==> src/rtl/mem_sp_sram_ctrl.sv <==
// Single-port SRAM controller with write/read arbitration and registered SRAM command.
// Optional macro MEM_SP_SRAM_CTRL_RDATA_REG_EN registers mem_rdata (read latency +1).
module mem_sp_sram_ctrl #(
  parameter int DATA_WIDTH  = 32,
  parameter int ADDR_WIDTH  = 16,
  parameter int STRB_WIDTH  = DATA_WIDTH / 8,
  parameter int SRAM_RD_LAT = 1
) (
  input  logic                  aclk,
  input  logic                  aresetn,
  input  logic                  mem_wr_en,
  input  logic [STRB_WIDTH-1:0] mem_wstrb,
  input  logic [ADDR_WIDTH-1:0] mem_waddr,
  input  logic [DATA_WIDTH-1:0] mem_wdata,
  input  logic                  mem_rd_en,
  input  logic [ADDR_WIDTH-1:0] mem_raddr,
  output logic [DATA_WIDTH-1:0] mem_rdata,
  output logic                  mem_ready,
  output logic                  sram_ce,
  output logic                  sram_we,
  output logic [STRB_WIDTH-1:0] sram_be,
  output logic [ADDR_WIDTH-$clog2(STRB_WIDTH)-1:0] sram_addr,
  output logic [DATA_WIDTH-1:0] sram_wdata,
  input  logic [DATA_WIDTH-1:0] sram_rdata
);

  localparam int BW = $clog2(STRB_WIDTH);
  localparam logic [1:0] LAT_M1 = 2'(SRAM_RD_LAT - 1);

  typedef enum logic [1:0] {
    IDLE,
    WR,
    RD_WAIT,
    RD_DONE
  } state_t;

  state_t     state_q, state_d;
  logic       last_rd_q, last_rd_d;
  logic [1:0] cnt_q, cnt_d;
  logic       ready_d;
  logic       grant_wr, grant_rd;

  always_comb begin
    state_d   = state_q;
    last_rd_d = last_rd_q;
    cnt_d     = cnt_q;
    ready_d   = 1'b0;
    grant_wr  = 1'b0;
    grant_rd  = 1'b0;
    case (state_q)
      IDLE: begin
        // a registered read completion is still on the bus here
        if (!mem_ready) begin
          if (mem_wr_en && mem_rd_en) begin
            grant_wr = last_rd_q;
            grant_rd = !last_rd_q;
          end else begin
            grant_wr = mem_wr_en;
            grant_rd = mem_rd_en;
          end
        end
        if (grant_wr) begin
          state_d   = WR;
          last_rd_d = 1'b0;
          ready_d   = 1'b1;
        end
        if (grant_rd) begin
          state_d   = RD_WAIT;
          last_rd_d = 1'b1;
          cnt_d     = 2'd0;
        end
      end
      WR: state_d = IDLE;
      RD_WAIT: begin
        if (cnt_q == LAT_M1) begin
          state_d = RD_DONE;
          cnt_d   = 2'd0;
`ifndef MEM_SP_SRAM_CTRL_RDATA_REG_EN
          ready_d = 1'b1;
`endif
        end else begin
          cnt_d = cnt_q + 2'd1;
        end
      end
      RD_DONE: begin
        state_d = IDLE;
`ifdef MEM_SP_SRAM_CTRL_RDATA_REG_EN
        ready_d = 1'b1;
`endif
      end
      default: state_d = IDLE;
    endcase
  end

  always_ff @(posedge aclk or negedge aresetn) begin
    if (!aresetn) begin
      state_q   <= IDLE;
      last_rd_q <= 1'b1;
      cnt_q     <= 2'd0;
      mem_ready <= 1'b0;
    end else begin
      state_q   <= state_d;
      last_rd_q <= last_rd_d;
      cnt_q     <= cnt_d;
      mem_ready <= ready_d;
    end
  end

  always_ff @(posedge aclk or negedge aresetn) begin
    if (!aresetn) begin
      sram_ce    <= 1'b0;
      sram_we    <= 1'b0;
      sram_be    <= '0;
      sram_addr  <= '0;
      sram_wdata <= '0;
    end else begin
      sram_ce    <= grant_wr | grant_rd;
      sram_we    <= grant_wr;
      sram_be    <= grant_wr ? mem_wstrb : '0;
      sram_wdata <= grant_wr ? mem_wdata : '0;
      if (grant_wr)
        sram_addr <= mem_waddr[ADDR_WIDTH-1:BW];
      else if (grant_rd)
        sram_addr <= mem_raddr[ADDR_WIDTH-1:BW];
      else
        sram_addr <= '0;
    end
  end

`ifdef MEM_SP_SRAM_CTRL_RDATA_REG_EN
  always_ff @(posedge aclk or negedge aresetn) begin
    if (!aresetn)
      mem_rdata <= '0;
    else if (state_q == RD_DONE)
      mem_rdata <= sram_rdata;
  end
`else
  assign mem_rdata = (state_q == RD_DONE) ? sram_rdata : '0;
`endif

  generate
    if (BW > 0) begin : g_lsb
      logic unused_lsb;
      assign unused_lsb = ^{mem_waddr[BW-1:0], mem_raddr[BW-1:0]};
    end
  endgenerate

endmodule

==> config.mk <==
export PLATFORM = asap7
export DESIGN_NAME = mem_sp_sram_ctrl
export DESIGN_NICKNAME = d
export VERILOG_FILES = /design/src/rtl/mem_sp_sram_ctrl.sv
export SDC_FILE = /design/constraint.sdc
export NUM_CORES = 1
export LEC_CHECK = 0
export CAP_MARGIN = 20
export CELL_PAD_IN_SITES_DETAIL_PLACEMENT = 1
export CELL_PAD_IN_SITES_GLOBAL_PLACEMENT = 1
export CORE_MARGIN = 1.2
export CORE_UTILIZATION = 41
export CORNER = TC
export CTS_CLUSTER_SIZE = 20
export DETAILED_ROUTE_END_ITERATION = 6
export DONT_BUFFER_PORTS = 1
export GPL_TIMING_DRIVEN = 0
export PLACE_DENSITY_LB_ADDON = 0.1
export RECOVER_POWER = 50
export SETUP_SLACK_MARGIN = 10.0
export SLEW_MARGIN = 0
export SYNTH_ARGS = -nofsm -noshare
export SYNTH_HDL_FRONTEND = slang
export SYNTH_SLANG_ARGS = --single-unit
==> constraint.sdc <==
# times in ps, capacitances in fF
create_clock -name aclk -period 200 [get_ports aclk]
set_clock_uncertainty 5 [all_clocks]
set_input_delay 0 -clock aclk [delete_from_list [all_inputs] [get_ports aclk]]
set_output_delay 0 -clock aclk [all_outputs]
set_load 5 [all_outputs]
==> asap7_excerpts/config.mk <==
# Excerpt of asap7/config.mk
# The design's config.mk overrides what is set with ?=.
export DONT_USE_CELLS          = *x1p*_ASAP7* *xp*_ASAP7*
export DONT_USE_CELLS          += SDF* ICG*
export MIN_ROUTING_LAYER       ?= M2
export MIN_CLK_ROUTING_LAYER   ?= M4
export MAX_ROUTING_LAYER       ?= M7
==> asap7_excerpts/tech.lef <==
# Excerpt of asap7/lef/asap7_tech_1x_201209.lef
LAYER M2
  TYPE ROUTING ;
  DIRECTION HORIZONTAL ;
  WIDTH 0.018 ;
  PITCH 0.045 0.036 ;
END M2
LAYER M3
  TYPE ROUTING ;
  DIRECTION VERTICAL ;
  PITCH 0.036 ;
  WIDTH 0.018 ;
END M3
LAYER M4
  TYPE ROUTING ;
  DIRECTION HORIZONTAL ;
  PITCH 0.048 ;
  WIDTH 0.024 ;
END M4
LAYER M5
  TYPE ROUTING ;
  DIRECTION VERTICAL ;
  PITCH 0.048 ;
  WIDTH 0.024 ;
END M5
LAYER M6
  TYPE ROUTING ;
  DIRECTION HORIZONTAL ;
  PITCH 0.064 ;
  WIDTH 0.032 ;
END M6
LAYER M7
  TYPE ROUTING ;
  DIRECTION VERTICAL ;
  PITCH 0.064 ;
  WIDTH 0.032 ;
  TYPE ROUTING ;
  DIRECTION VERTICAL ;
END M7
# Excerpt of asap7/lef/asap7sc7p5t_28_R_1x_220121a.lef
SITE asap7sc7p5t
  CLASS CORE ;
  SIZE 0.054 BY 0.270 ;
END asap7sc7p5t
==> asap7_excerpts/setRC.tcl <==
# Excerpt of asap7/setRC.tcl
# kohm/um and fF/um, for estimates until the routed wires are extracted.
set_layer_rc -layer M2 -resistance 4.62311E-02 -capacitance 1.84542E-01
set_layer_rc -layer M3 -resistance 3.63251E-02 -capacitance 1.53955E-01
set_layer_rc -layer M4 -resistance 2.03083E-02 -capacitance 1.89434E-01
set_layer_rc -layer M5 -resistance 1.93005E-02 -capacitance 1.71593E-01
set_layer_rc -layer M6 -resistance 1.18619E-02 -capacitance 1.76146E-01
set_layer_rc -layer M7 -resistance 1.25311E-02 -capacitance 1.47030E-01
set_wire_rc -signal -resistance 3.23151E-02 -capacitance 1.73323E-01
set_wire_rc -clock -resistance 5.13971E-02 -capacitance 1.44549E-01
==> asap7_excerpts/cells.lib <==
/* Parts of the Liberty data used for synthesis and timing (excerpt, values as in the source). It
   holds, for a selection of cell families, the type with the most total area after synthesis of run
   1. It also covers part of the worst setup path after layout of run 1. Delay tables are given for
   some arcs of that path, cut to the rows and columns near its slews and loads. Where several
   tables fit an arc's edges, the slowest sets its delay; tables that set no delay on this path are
   left out. Units and nominal conditions, the same in each file, are given once. Other cells,
   attributes and tables are omitted. */
/* asap7/lib/NLDM/asap7sc7p5t_AO_RVT_TT_nldm_211120.lib.gz */
library (asap7sc7p5t_AO_RVT_TT_nldm_211120) {
  delay_model : table_lookup;
  capacitive_load_unit (1,ff);
  leakage_power_unit : "1pW";
  time_unit : "1ps";
  voltage_unit : "1V";
  nom_temperature : 25;
  nom_voltage : 0.7;
  operating_conditions (PVT_0P7V_25C) {
    process : 1;
    temperature : 25;
    voltage : 0.7;
  }
  lu_table_template (delay_template_7x7_x1) {
    variable_1 : input_net_transition;
    variable_2 : total_output_net_capacitance;
  }
  cell (AO22x2_ASAP7_75t_R) {
    area : 0.1458;
    leakage_power () {
      value : 189.949;
    }
    pin (Y) {
      direction : output;
      function : "(A1 * A2) + (B1 * B2)";
      max_capacitance : 92.16;
      timing () {
        related_pin : "A2";
        timing_sense : positive_unate;
        timing_type : combinational;
        when : "(A1 * !B1 * B2)";
        cell_rise (delay_template_7x7_x1) {
          index_1 ("5, 10, 20");
          index_2 ("1.44, 2.88, 5.76");
          values ( \
            "22.3174, 26.1417, 32.6648", \
            "23.8295, 27.6489, 34.1777", \
            "27.1508, 30.9604, 37.4819" \
          );
        }
      }
    }
    pin (A1) {
      direction : input;
      capacitance : 0.510194;
      rise_capacitance : 0.510194;
      fall_capacitance : 0.509148;
    }
    pin (A2) {
      direction : input;
      capacitance : 0.558678;
      rise_capacitance : 0.552116;
      fall_capacitance : 0.558678;
    }
    pin (B1) {
      direction : input;
      capacitance : 0.546109;
      rise_capacitance : 0.546109;
      fall_capacitance : 0.537744;
    }
    pin (B2) {
      direction : input;
      capacitance : 0.584891;
      rise_capacitance : 0.584861;
      fall_capacitance : 0.584891;
    }
  }
}
/* asap7/lib/NLDM/asap7sc7p5t_INVBUF_RVT_TT_nldm_220122.lib.gz */
library (asap7sc7p5t_INVBUF_RVT_TT_nldm_211120) {
  lu_table_template (delay_template_7x7_x1) {
    variable_1 : input_net_transition;
    variable_2 : total_output_net_capacitance;
  }
  cell (INVx1_ASAP7_75t_R) {
    area : 0.04374;
    leakage_power () {
      value : 51.1588;
    }
    pin (Y) {
      direction : output;
      function : "!A";
      max_capacitance : 46.08;
    }
    pin (A) {
      direction : input;
      capacitance : 0.619928;
      rise_capacitance : 0.619928;
      fall_capacitance : 0.619647;
    }
  }
  cell (INVx3_ASAP7_75t_R) {
    area : 0.0729;
    pin (Y) {
      direction : output;
      function : "!A";
      max_capacitance : 92.16;
      timing () {
        related_pin : "A";
        timing_sense : negative_unate;
        timing_type : combinational;
        cell_rise (delay_template_7x7_x1) {
          index_1 ("10, 20, 40");
          index_2 ("2.88, 5.76, 11.52");
          values ( \
            "9.49277, 13.3293, 20.9663", \
            "12.6132, 17.0909, 24.6852", \
            "17.0825, 23.2044, 32.3012" \
          );
        }
      }
    }
    pin (A) {
      direction : input;
      capacitance : 1.76686;
      rise_capacitance : 1.76574;
      fall_capacitance : 1.76686;
    }
  }
}
/* asap7/lib/NLDM/asap7sc7p5t_SEQ_RVT_TT_nldm_220123.lib */
library (asap7sc7p5t_SEQ_RVT_TT_nldm_220123) {
  lu_table_template (delay_template_7x7) {
    variable_1 : input_net_transition;
    variable_2 : total_output_net_capacitance;
  }
  cell (DFFASRHQNx1_ASAP7_75t_R) {
    area : 0.37908;
    leakage_power () {
      value : 288.555;
    }
    pin (QN) {
      direction : output;
      function : "IQN";
      max_capacitance : 46.08;
      timing () {
        related_pin : "CLK";
        timing_sense : non_unate;
        timing_type : rising_edge;
        cell_rise (delay_template_7x7) {
          index_1 ("20, 40");
          index_2 ("2.88, 5.76, 11.52");
          values ( \
            "70.0939, 84.197, 108.496", \
            "75.668, 89.7751, 114.05" \
          );
        }
      }
    }
    pin (CLK) {
      direction : input;
      capacitance : 0.462899;
      rise_capacitance : 0.462899;
      fall_capacitance : 0.461096;
    }
    pin (D) {
      direction : input;
      capacitance : 0.561679;
      rise_capacitance : 0.561679;
      fall_capacitance : 0.558755;
    }
    pin (RESETN) {
      direction : input;
      capacitance : 0.73979;
      rise_capacitance : 0.73979;
      fall_capacitance : 0.737324;
    }
    pin (SETN) {
      direction : input;
      capacitance : 1.07945;
      rise_capacitance : 1.07724;
      fall_capacitance : 1.07945;
    }
    ff (IQN,IQNN) {
      clear : "!SETN";
      clocked_on : "CLK";
      next_state : "!D";
      preset : "!RESETN";
    }
  }
}
/* asap7/lib/NLDM/asap7sc7p5t_SIMPLE_RVT_TT_nldm_211120.lib.gz */
library (asap7sc7p5t_SIMPLE_RVT_TT_nldm_211120) {
  lu_table_template (delay_template_7x7_x1) {
    variable_1 : input_net_transition;
    variable_2 : total_output_net_capacitance;
  }
  cell (AND2x2_ASAP7_75t_R) {
    area : 0.08748;
    leakage_power () {
      value : 149.786;
    }
    pin (Y) {
      direction : output;
      function : "(A * B)";
      max_capacitance : 92.16;
    }
    pin (A) {
      direction : input;
      capacitance : 0.483326;
      rise_capacitance : 0.483326;
      fall_capacitance : 0.470103;
    }
    pin (B) {
      direction : input;
      capacitance : 0.526322;
      rise_capacitance : 0.526025;
      fall_capacitance : 0.526322;
    }
  }
  cell (AND3x2_ASAP7_75t_R) {
    area : 0.10206;
    pin (Y) {
      direction : output;
      function : "(A * B * C)";
      max_capacitance : 92.16;
      timing () {
        related_pin : "B";
        timing_sense : positive_unate;
        timing_type : combinational;
        cell_rise (delay_template_7x7_x1) {
          index_1 ("40, 80, 160");
          index_2 ("1.44, 2.88");
          values ( \
            "35.785, 40.0174", \
            "42.7308, 47.1305", \
            "52.5649, 57.1398" \
          );
        }
      }
    }
    pin (A) {
      direction : input;
      capacitance : 0.590458;
      rise_capacitance : 0.589166;
      fall_capacitance : 0.590458;
    }
    pin (B) {
      direction : input;
      capacitance : 0.550805;
      rise_capacitance : 0.550805;
      fall_capacitance : 0.539369;
    }
    pin (C) {
      direction : input;
      capacitance : 0.584114;
      rise_capacitance : 0.584114;
      fall_capacitance : 0.571866;
    }
  }
}
# == The excerpt's cells in the synthesized netlist of run 1 ==
# synth_cells_by_type
cell_type,count,total_area_um2
DFFASRHQNx1,58,21.987
AND2x2,68,5.949
INVx1,58,2.537
AO22x2,13,1.895
AND3x2,1,0.102
other types (18),30,2.901
all cells,228,35.371

# == Slew, load and delay along the final worst setup path of run 1 ==
# With extracted wires. A load is pins plus wire; the timer also models wire resistance, so a delay can differ from the table's value at that load.
# layout_path_start
kind,register to register
launch_clock_arrival_ps,61.9
# layout_arcs
cell_type,arc,edge_in_out,input_wire_delay_ps,input_slew_ps,fanout,load_cap_fF,arc_delay_ps,t_out_ps
DFFASRHQNx1,CLK -> QN,rise -> rise,0.0,35.3,5,4.76,83.4,145.3
AND3x2,B -> Y,rise -> rise,0.2,57.4,3,2.76,42.7,188.2
NAND3x1,B -> Y,rise -> fall,0.3,21.2,2,2.82,18.3,206.8
INVx3,A -> Y,fall -> rise,0.4,23.9,8,10.30,23.3,230.5
BUFx6f,A -> Y,rise -> rise,2.3,37.6,10,7.42,27.0,259.8
AO22x2,A2 -> Y,rise -> rise,1.9,17.9,1,1.33,26.1,287.8
# layout_capture
arrival_ps,288.0
required_time_ps,237.8
path_slack_ps,-50.1

==> flow_summary.json, run 1 <==
{
  "run_status": "complete, but fails checks",
  "violations": "hold timing, setup timing",
  "setup_viol_count_final": 89,
  "synth.distinct_cells": 23,
  "grt_max_degree": 59,
  "grt_pass1_vias": 2869,
  "crit_fanout": 10,
  "cp.arrival_ps": 288,
  "routabilityCongestion": 0.529,
  "drc_errors": 0,
  "highest_layer": "M5",
  "start_kind": "flip-flop",
  "end_kind": "flip-flop",
  "clkTransAtPathRegs_ps": 38,
  "ant_nets": 0,
  "cts_tree": "built",
  "antenna_cells": 0,
  "grt_first_pass_wirelength_um": 1480,
  "worstPathRequired_ps": 238,
  "vias": 3329,
  "drv_cap": 0,
  "num_rows": 33,
  "slew_headroom_pct": 15.1,
  "pwr-share-clk_pct": 17.9,
  "nets": 611,
  "hold_path.class": "in2reg",
  "yosys_warnings": 1,
  "dp_hpwl_um": 651,
  "synth_top_area_cell": "DFFASRHQNx1",
  "multi_input_area_um2": 10.7,
  "cts-buffers-inserted": 9,
  "synth_top_area_share_pct": 62.2,
  "synth_seq_cells": 58,
  "die_area_um2": 137,
  "cts_buffer_depth": 2,
  "die_w_um": 11.7,
  "dp.cells": 351,
  "peakVddDrop_mv": 5.53,
  "critPathKind": "reg2reg",
  "ys_seq_area_share_pct": 62.2,
  "h-tree-depth": 3,
  "wl_per_cell_um": 2.35,
  "seqPwrFrac_pct": 32.7,
  "areaGrowthSynthToFinish_pct": 64.7,
  "overflow": 0,
  "whs_ps": -55.1,
  "max_freq_mhz": 4000,
  "drt_iter0_drc": 63,
  "initial_core_util_pct": 43.0,
  "m2_length_um": 372,
  "setup_slack_ps": -50.1,
  "worst_pin_slew_ps": 272,
  "synth_area_leaders": "DFFASRHQNx1, AND2x2, INVx1, AO22x2, BUFx2",
  "stdcell_count": 578,
  "switching_share_pct": 44.4,
  "register_area_um2": 22.0,
  "report.final.slew_viol_count": 0,
  "p_sw_uw": 547,
  "die-height_um": 11.7,
  "drt_first_pass_iters": 4,
  "portBuffers": 0,
  "finalHoldViolCount": 56,
  "p_int_uw": 684,
  "combPwrFrac_pct": 49.4,
  "pwr_density_cell_mw_per_mm2": 21100,
  "routed-wl-m4_um": 145,
  "core-area_um2": 82.3,
  "grt_usage_pct": 8.84,
  "drive_gt1_share_pct": 63.9,
  "cts_root_buf": "BUFx2",
  "wl_um": 1360,
  "fin_crit_ps": 250,
  "n_fill_cell": 696,
  "wl_m3_um": 704,
  "numClockSinks": 58,
  "leakage_uw": 0.0452,
  "rsz0062_at_grt": "true",
  "insertion_delay_ps": 62,
  "avgSynthCellArea_um2": 0.155,
  "viasPerCell": 5.76,
  "synth_cells": 228,
  "netlist_area_um2": 35.4,
  "setup-tns-final_ps": -3509,
  "pin_count": 189,
  "fin_crit_sh_pct": 125
}
-- critical path, cell delays in order (launching register included) --
cell and delay (ps):
DFFASRHQNx1 83, AND3x2 43, NAND3x1 18, INVx3 23
BUFx6f 27, AO22x2 26
-- layout by cell type (no fill, tap or decap) --
master	count
INVx1	58
OA21x2	1
OAI21x1	2
AND2x2	54
INVx3	4
BUFx2	211
DFFASRHQNx1	58
XNOR2x2	1
AND2x4	14
NOR2x2	1
INVx5	1
NAND2x1	1
BUFx6f	10
AO22x2	14
OR4x1	1
TIEHIx1	58
AO21x1	4
BUFx8	1
BUFx12f	1
BUFx3	8
NAND3x1	1
OA211x2	1
OR2x2	2
OR3x1	1
INVx4	2
AND3x2	1
AND4x1	1
-- final timing paths --
check,startpoint,end,slack [ps],cells after the start
worst max-delay path,state_q[0],sram_addr[2],-50,5
worst min-delay path,mem_waddr[13],sram_addr[11],-55,2
worst max register to register,state_q[0],sram_addr[2],-50,5
worst min register to register,last_rd_q,last_rd_q,75,2
max in group asynchronous,aresetn,last_rd_q,75,2
min in group asynchronous,aresetn,sram_wdata[18],-12,2
-- power by group through the flow --
stage	clock network (uW)	logic (uW)	registers [uW]
after detailed placement	0	453	407
after CTS	213	549	397
final	220	609	403
after global routing	230	632	406
after global placement	0	450	405
after floorplan	0	418	401
-- flip-flops by register name, summed over array words and instances (netlist names) --
name	cells
sram_wdata	32
sram_addr	14
sram_be	4
cnt_q	2
state_q	2
last_rd_q	1
mem_ready	1
sram_ce	1
sram_we	1
-- synth_stat cells --
cell          n
INVx2         1
AO21x1        4
BUFx3         2
OAI21x1       2
OR2x2         2
NAND3x1       1
AND4x1        1
INVx1        58
AO22x1        1
BUFx2         6
AO22x2       13
NOR2x1        1
XNOR2x2       1
OR4x1         1
OA21x2        1
AND3x2        1
TIEHIx1       1
AND2x2       68
NAND2x1       1
DFFASRHQNx1  58
OA211x2       1
BUFx6f        2
OR3x1         1
-- layout make-up --
type | instances | area share, %
clock inverter | 6 | 0.851
tap | 66 | 3.30
buffer | 10 | 2.50
inverter | 59 | 4.48
clock buffer | 10 | 1.43
timing repair buffer | 211 | 26.9
tie | 58 | 4.35
multi-input combinational | 100 | 18.4
sequential | 58 | 37.7
-- layer usage --
metal	track usage, %	up-vias
M7	0	-
M6	0	0
M5	7.21	0
M4	4.10	122
M3	17.4	329
M2	15.2	1717
M1	-	1161
-- through the flow --
step / area (um2) / total power [uW] / util [%] / setup WS (ps)
2_1_floorplan: 38.0 / 820 / - / -23.3
3_3_place_gp: 39.9 / 855 / 48.6 / -40.7
3_5_place_dp: 39.9 / 860 / 48.6 / -42.4
4_1_cts: 50.3 / 1160 / 61.2 / -44.7
5_1_grt: 58.3 / 1270 / 70.8 / -54.7
6_report: 58.3 / 1230 / 70.8 / -50.1
-- repair_timing --
action                                 4_1_cts  5_1_grt
resized for setup                           27       11
pin swaps                                    6        4
setup buffers                                5        1
endpoints found under the hold margin      116       54
setup endpoints to repair                   89       89
cloned                                       3        0
hold buffers                               101      101
-- logic make-up (layout without fill, tap and decap cells) --
logic type / Yosys count / after routing / synth area share, %
simple gates: 77 / 77 / 19.4
flops: 58 / 58 / 62.2
other cells: 1 / 58 / 0.124
buf+inv: 69 / 296 / 9.89
compound gates: 22 / 22 / 8.00
xor+xnor: 1 / 1 / 0.453
No activity file was read; power rests on OpenSTA's default activity.
==> run 2, diff against run 1 <==
- CORE_UTILIZATION: 41 -> 43
- CTS_BUF_LIST: default -> BUFx2_ASAP7_75t_R BUFx4_ASAP7_75t_R BUFx8_ASAP7_75t_R
==> run 2 against run 1 <==
  * The flow still finishes with violations (hold timing, setup timing)
  * Sequential power is essentially flat
  * Clock power shrank 4%
  * Via count grew 6.3%
  * Combinational power grew 4.8%
  * First-iteration DRC count shrank 32%
  * Register-to-register slack gained 9.6 ps
  * Largest cell class unchanged
  * Sequential share of layout area shrank 0.63 points
  * Cell area grew 1.7%
==> flow_summary.json, run 2 (same netlist as run 1, synthesis figures left out) <==
{
  "top_regs": "sram_wdata: 32 flops, sram_addr: 14 flops, sram_be: 4 flops",
  "clkTransAtPathRegs_ps": 32,
  "rrSetupSlack_ps": -41,
  "cp.buffers_inverters": 2,
  "die_area_um2": 132,
  "critPathKind": "reg2reg",
  "worstPathRequired_ps": 253,
  "wl_m3_um": 857,
  "pwr_density_cell_mw_per_mm2": 21200,
  "drt_first_pass_iters": 2,
  "portBuffers": 0,
  "insertion_delay_ps": 63,
  "max_stage_delay_ps": 80,
  "routed-wl-m4_um": 161,
  "start_kind": "flip-flop",
  "final_common_cell": "BUFx2",
  "hold_path.class": "in2reg",
  "max_freq_mhz": 4160,
  "finalHoldViolCount": 37,
  "nets": 616,
  "cp.arrival_ps": 293,
  "fin_crit_ps": 241,
  "viasPerCell": 6.07,
  "register_area_um2": 22.0,
  "initial_core_util_pct": 44.0,
  "whs_ps": -51.5,
  "pwr-share-clk_pct": 16.9,
  "cts-buffers-inserted": 9,
  "antenna_cells": 0,
  "largest_reg_flops": 32,
  "n_fill_cell": 702,
  "setup_slack_ps": -40.6,
  "drive_gt1_share_pct": 64.2,
  "die_w_um": 11.5,
  "crit_fanout": 10,
  "num_rows": 33,
  "cp_top_family": "flip-flops",
  "p_int_uw": 692,
  "drt_iter0_drc": 43,
  "total_power_uw": 1260,
  "worst_pin_slew_ps": 242,
  "areaGrowthSynthToFinish_pct": 67.5,
  "run_status": "complete, but fails checks",
  "rsz0062_at_grt": "true",
  "wl_um": 1570,
  "leakage_uw": 0.0468,
  "grt_max_degree": 56,
  "drc_errors": 0,
  "cts_root_buf": "BUFx2",
  "report.final.slew_viol_count": 0,
  "hold_path.startpoint": "mem_waddr[15]",
  "regMostFlops": "sram_wdata",
  "combPwrFrac_pct": 50.8,
  "pre_cts_slack_ps": -43.8,
  "crit_chain": "AND3x2 > OA211x2 > BUFx6f > BUFx12f > AO22x2",
  "numClockSinks": 58,
  "hold_depth": 2,
  "switching_share_pct": 44.9,
  "grt_first_pass_wirelength_um": 1530,
  "stdcell_count": 583,
  "h-tree-depth": 3,
  "dp.cells": 351,
  "m2_length_um": 412,
  "ant_nets": 0,
  "p_sw_uw": 564,
  "crit_slowest_cell": "DFFASRHQNx1",
  "peakVddDrop_mv": 6.13,
  "cts_tree": "built",
  "grt_usage_pct": 9.51,
  "setup_viol_count_final": 89,
  "multi_input_area_um2": 11.5,
  "fin_crit_sh_pct": 120,
  "cts_buffer_depth": 2,
  "violations": "hold timing, setup timing",
  "grt_pass1_vias": 2832,
  "final_util_pct": 73.7,
  "stdcell_area_um2": 59.3,
  "r2r_end": "sram_addr[2]",
  "dp_hpwl_um": 665,
  "core-area_um2": 80.4,
  "slew_headroom_pct": 24.4,
  "hold_end": "sram_addr[13]",
  "rr_worst_depth": 5,
  "drv_cap": 0,
  "wl_per_cell_um": 2.70,
  "die-height_um": 11.5,
  "overflow": 0,
  "routabilityCongestion": 0.555,
  "end_kind": "flip-flop",
  "mostFrequentLayoutCells": "BUFx2, INVx1, DFFASRHQNx1, TIEHIx1, AND2x2",
  "r2r-start": "state_q[1]",
  "pin_count": 189,
  "seqPwrFrac_pct": 32.3,
  "vias": 3539,
  "postPlaceCellArea_um2": 39.9
}
[run 2: area by class of cell]
type / count / area share [%]
Sequential cell: 58 / 37.1
Timing Repair Buffer: 215 / 26.9
Multi-Input combinational cell: 100 / 19.5
Inverter: 59 / 4.40
Tie cell: 58 / 4.28
Tap cell: 66 / 3.25
Buffer: 10 / 2.36
Clock buffer: 11 / 1.53
Clock inverter: 5 / 0.591
Timing Repair inverter: 1 / 0.123
[run 2: how the worst max path moves through the flow]
stage | end | start | depth (start not counted)
2_1_floorplan | sram_addr[4] | state_q[0] | 5
3_3_place_gp | sram_wdata[15] | state_q[0] | 5
3_5_place_dp | sram_wdata[16] | state_q[0] | 5
4_1_cts | mem_rdata[13] | state_q[0] | 3
5_1_grt | mem_rdata[13] | state_q[0] | 3
6_report | sram_addr[2] | state_q[1] | 5
[run 2: repair_timing]
action / 4_1_cts / 5_1_grt
gates cloned: 3 / 3
hold endpoints to repair: 116 / 50
hold buffers: 102 / 102
pin swaps: 4 / 0
setup buffers: 6 / 0
endpoints found under the setup margin: 89 / 89
resized for setup: 42 / 7
[run 2: through the flow]
stage	setup TNS, ps	hold WS (ps)
2_1_floorplan	-1038	-31.7
3_3_place_gp	-1884	-25.2
3_5_place_dp	-2053	-25.4
4_1_cts	-2582	-55.0
5_1_grt	-3325	-58.7
6_report	-2816	-51.5
[run 2: routing by layer]
layer / global-route usage [%] / share of wire, % / vias to the layer above
M1: - / - / 1170
M2: 16.2 / 26 / 1863
M3: 18.8 / 55 / 368
M4: 4.19 / 10 / 136
M5: 8.00 / 8.9 / 2
M6: 0 / 0 / 0
M7: 0 / 0 / -
[run 2: worst register-to-register path, stage by stage (launching register included)]
cell and delay (ps):
DFFASRHQNx1 80, AND3x2 37, OA211x2 42, BUFx6f 22
BUFx12f 23, AO22x2 27
[run 2: power by group through the flow]
| stage | clock, uW | sequential, uW | combinational, uW |
|---|---|---|---|
| after floorplan | 0 | 401 | 418 |
| after CTS | 203 | 396 | 566 |
| after global routing | 222 | 409 | 655 |
| after detailed placement | 0 | 407 | 452 |
| after global placement | 0 | 405 | 449 |
| final | 212 | 406 | 638 |
==> run 3, diff against run 2 <==
- CORE_UTILIZATION: 43 -> 47
- clock period: 200 -> 233 ps (I/O delays scaled with it)
==> run 3 against run 2 <==
  * The run now fails in global routing
  * Synthesized cell count is the same
  * Area after synthesis is the same
==> flow_summary.json, run 3 <==
{
  "worstEpCategory": "output port",
  "synth_compound_area_share_pct": 8.00,
  "cts-buffers-inserted": 9,
  "synth.distinct_cells": 23,
  "grt_max_degree": 58,
  "error_line": "[ERROR DPL-0033] detailed placement checks failed during check placement.",
  "num_rows": 31,
  "initial_core_util_pct": 49.2,
  "synth_top_area_cell": "DFFASRHQNx1",
  "die-height_um": 11.1,
  "numClockSinks": 58,
  "cts_buffer_depth": 2,
  "routabilityCongestion": 0.559,
  "grt-worst-endpoint": "mem_rdata[1]",
  "stop_stage": "global routing",
  "h-tree-depth": 3,
  "avgSynthCellArea_um2": 0.155,
  "run_status": "aborted with a tool error",
  "portBuffers": 0,
  "synth_commonest_cells": "AND2x2, DFFASRHQNx1, INVx1",
  "ys_seq_area_share_pct": 62.2,
  "die_w_um": 11.1,
  "yosys.area_share.simple_pct": 19.4,
  "cts_root_buf": "BUFx2",
  "postPlaceCellArea_um2": 39.8,
  "synth_seq_cells": 58,
  "synth_top_area_share_pct": 62.2,
  "pin_count": 189,
  "dp.cells": 347,
  "synth_cells": 228,
  "synth_adder_area_share_pct": 0,
  "synth_most_common_cell": "AND2x2",
  "netlist_area_um2": 35.4,
  "synth_area_leaders": "DFFASRHQNx1, AND2x2, INVx1, AO22x2, BUFx2",
  "async_reset_ff_share_pct": 100,
  "yosys_warnings": 1,
  "synth_comb_area_leader": "simple AND/OR/NAND/NOR gates",
  "ys.flop_type": "DFFASRHQNx1",
  "synth-xor-area-share_pct": 0.453,
  "dp_hpwl_um": 696
}
run 3: cell counts after synthesis:
No cell type changed its count.
run 3: repair_timing:
action,CTS
setup buffers,6
gates resized for setup,42
gates cloned,4
pin swaps,26
hold buffers,102
endpoints found under the hold margin,115
setup endpoints to repair,82
run 3: stage by stage:
step / setup WS, ps / setup TNS (ps) / utilization [%]
3_5_place_dp: -8.53 / -219 / 55.4
4_1_cts: -4.62 / -104 / 71.3
3_3_place_gp: -7.28 / -183 / 55.4
2_1_floorplan: 9.54 / 0 / -
run 3: logic make-up after synthesis:
group | count (synthesis)
other | 1
buffers and inverters | 69
flip-flops | 58
AND/OR/NAND/NOR | 77
XOR/XNOR | 1
AO/OA/AOI/OAI | 22
==> run 4, diff against run 3 <==
- CELL_PAD_IN_SITES_DETAIL_PLACEMENT: 1 -> default
- CELL_PAD_IN_SITES_GLOBAL_PLACEMENT: 1 -> default
- CORE_UTILIZATION: 47 -> 40
- CTS_BUF_LIST: BUFx2_ASAP7_75t_R BUFx4_ASAP7_75t_R BUFx8_ASAP7_75t_R -> default
- CTS_CLUSTER_SIZE: 20 -> default
- PLACE_DENSITY_LB_ADDON: 0.1 -> 0.15
- SETUP_SLACK_MARGIN: 10.0 -> default
==> run 4 against run 3 <==
  * The flow now finishes, with violations (hold timing, setup timing)
==> flow_summary.json, run 4 (same netlist as run 1, synthesis figures left out) <==
{
  "run_status": "complete, but fails checks",
  "violations": "hold timing, setup timing",
  "worst_pin_slew_ps": 247,
  "wl_per_cell_um": 1.82,
  "drc_errors": 0,
  "finalHoldViolCount": 51,
  "die-height_um": 11.8,
  "critPathKind": "reg2reg",
  "drv_cap": 0,
  "pre_cts_slack_ps": -14.3,
  "cp.buffers_inverters": 2,
  "cts_tree": "built",
  "antenna_cells": 0,
  "mostFrequentLayoutCells": "BUFx2, AND2x2, INVx1",
  "areaGrowthSynthToFinish_pct": 63.8,
  "die_w_um": 11.8,
  "rsz0062_at_grt": "true",
  "dp.cells": 353,
  "cts-buffers-inserted": 9,
  "crit_slowest_cell": "DFFASRHQNx1",
  "grt_pass1_vias": 2738,
  "die_area_um2": 139,
  "wl_um": 1060,
  "vias": 3084,
  "nets": 613,
  "grt_max_degree": 59,
  "insertion_delay_ps": 61,
  "crit_chain": "AND3x2 > NAND3x1 > INVx3 > BUFx6f > AO22x2",
  "cp.arrival_ps": 275,
  "max_stage_delay_ps": 77,
  "start_kind": "flip-flop",
  "leakage_uw": 0.0441,
  "top_regs": "sram_wdata: 32 flops, sram_addr: 14 flops, sram_be: 4 flops",
  "whs_ps": -50.6,
  "worstPathRequired_ps": 271,
  "regMostFlops": "sram_wdata",
  "max_freq_mhz": 4220,
  "end_kind": "flip-flop",
  "initial_core_util_pct": 41.2,
  "drt_iter0_drc": 47,
  "cts_buffer_depth": 2,
  "routabilityCongestion": 0.522,
  "crit_fanout": 7,
  "setup_slack_ps": -4.09,
  "drt_first_pass_iters": 4,
  "numClockSinks": 58,
  "pwr_density_cell_mw_per_mm2": 17800,
  "total_power_uw": 1030,
  "setup-tns-final_ps": -77.0,
  "stdcell_count": 582,
  "cp_top_family": "flip-flops",
  "clkTransAtPathRegs_ps": 34,
  "drive_gt1_share_pct": 63.6,
  "grt_usage_pct": 7.81,
  "h-tree-depth": 3,
  "core-area_um2": 85.8,
  "overflow": 0,
  "hold_path.class": "in2reg",
  "grt_first_pass_wirelength_um": 1340,
  "final_common_cell": "BUFx2",
  "viasPerCell": 5.30,
  "pin_count": 189,
  "portBuffers": 0,
  "dp_hpwl_um": 633,
  "largest_reg_flops": 32,
  "fin_crit_ps": 237,
  "slew_headroom_pct": 23.0,
  "num_rows": 34,
  "ant_nets": 0,
  "report.final.slew_viol_count": 0,
  "peakVddDrop_mv": 5.08,
  "cts_root_buf": "BUFx2",
  "fin_crit_sh_pct": 102,
  "setup_viol_count_final": 50
}
run 4: what timing repair did:
item	CTS	global route
pin swaps	2	0
endpoints found under the hold margin	116	50
cloned	2	4
setup buffers	3	1
resized for setup	19	14
hold buffers	101	102
endpoints found under the setup margin	81	82
run 4: worst paths after layout:
check	slack (ps)	startpoint	to	cells past startpoint
max	-4	state_q[1]	sram_addr[1]	5
min	-51	mem_waddr[6]	sram_addr[4]	2
max reg2reg	-4	state_q[1]	sram_addr[1]	5
min reg2reg	71	last_rd_q	last_rd_q	2
max in group asynchronous	133	aresetn	last_rd_q	2
min in group asynchronous	-3	aresetn	sram_wdata[30]	2
run 4: stage by stage:
| stage | instance area (um2) | hold slack [ps] | utilization [%] |
|---|---|---|---|
| CTS | 49.7 | -56.1 | 58.0 |
| floorplan | 37.9 | -31.7 | - |
| global route | 57.9 | -57.3 | 67.5 |
| finish | 57.9 | -50.6 | 67.5 |
| detailed placement | 39.8 | -25.7 | 46.5 |
| global placement | 39.8 | -25.2 | 46.5 |
run 4: metal layers:
layer	up-vias	routed length, um	GRT usage, %
M1	1165	-	-
M2	1512	305	14.6
M3	281	500	13.9
M4	126	143	5.44
M5	0	110	5.14
M6	0	0	0
M7	-	0	0
run 4: final cells by class:
cell class                      instances  area [um2]
Fill cell                             413        27.8
Tie cell                               58        2.54
Tap cell                               68        1.98
Clock inverter                          6       0.496
Timing Repair Buffer                  212        15.7
Timing Repair inverter                  1      0.0437
Inverter                               59        2.61
Buffer                                 10        1.43
Sequential cell                        58        22.0
Multi-Input combinational cell        100        10.3
Clock buffer                           10       0.831
run 4: worst reg2reg max path, stage delays in order, from the launching register on:
cell and delay [ps]:
DFFASRHQNx1 77, AND3x2 39, NAND3x1 20, INVx3 26
BUFx6f 27, AO22x2 25
run 4: where the power goes:
| part | total, uW | switching [uW] | internal [uW] |
|---|---|---|---|
| Clock | 182 | 117 | 64.8 |
| Sequential | 340 | 31.4 | 308 |
| Combinational | 510 | 300 | 210 |
| Total | 1030 | 448 | 583 |
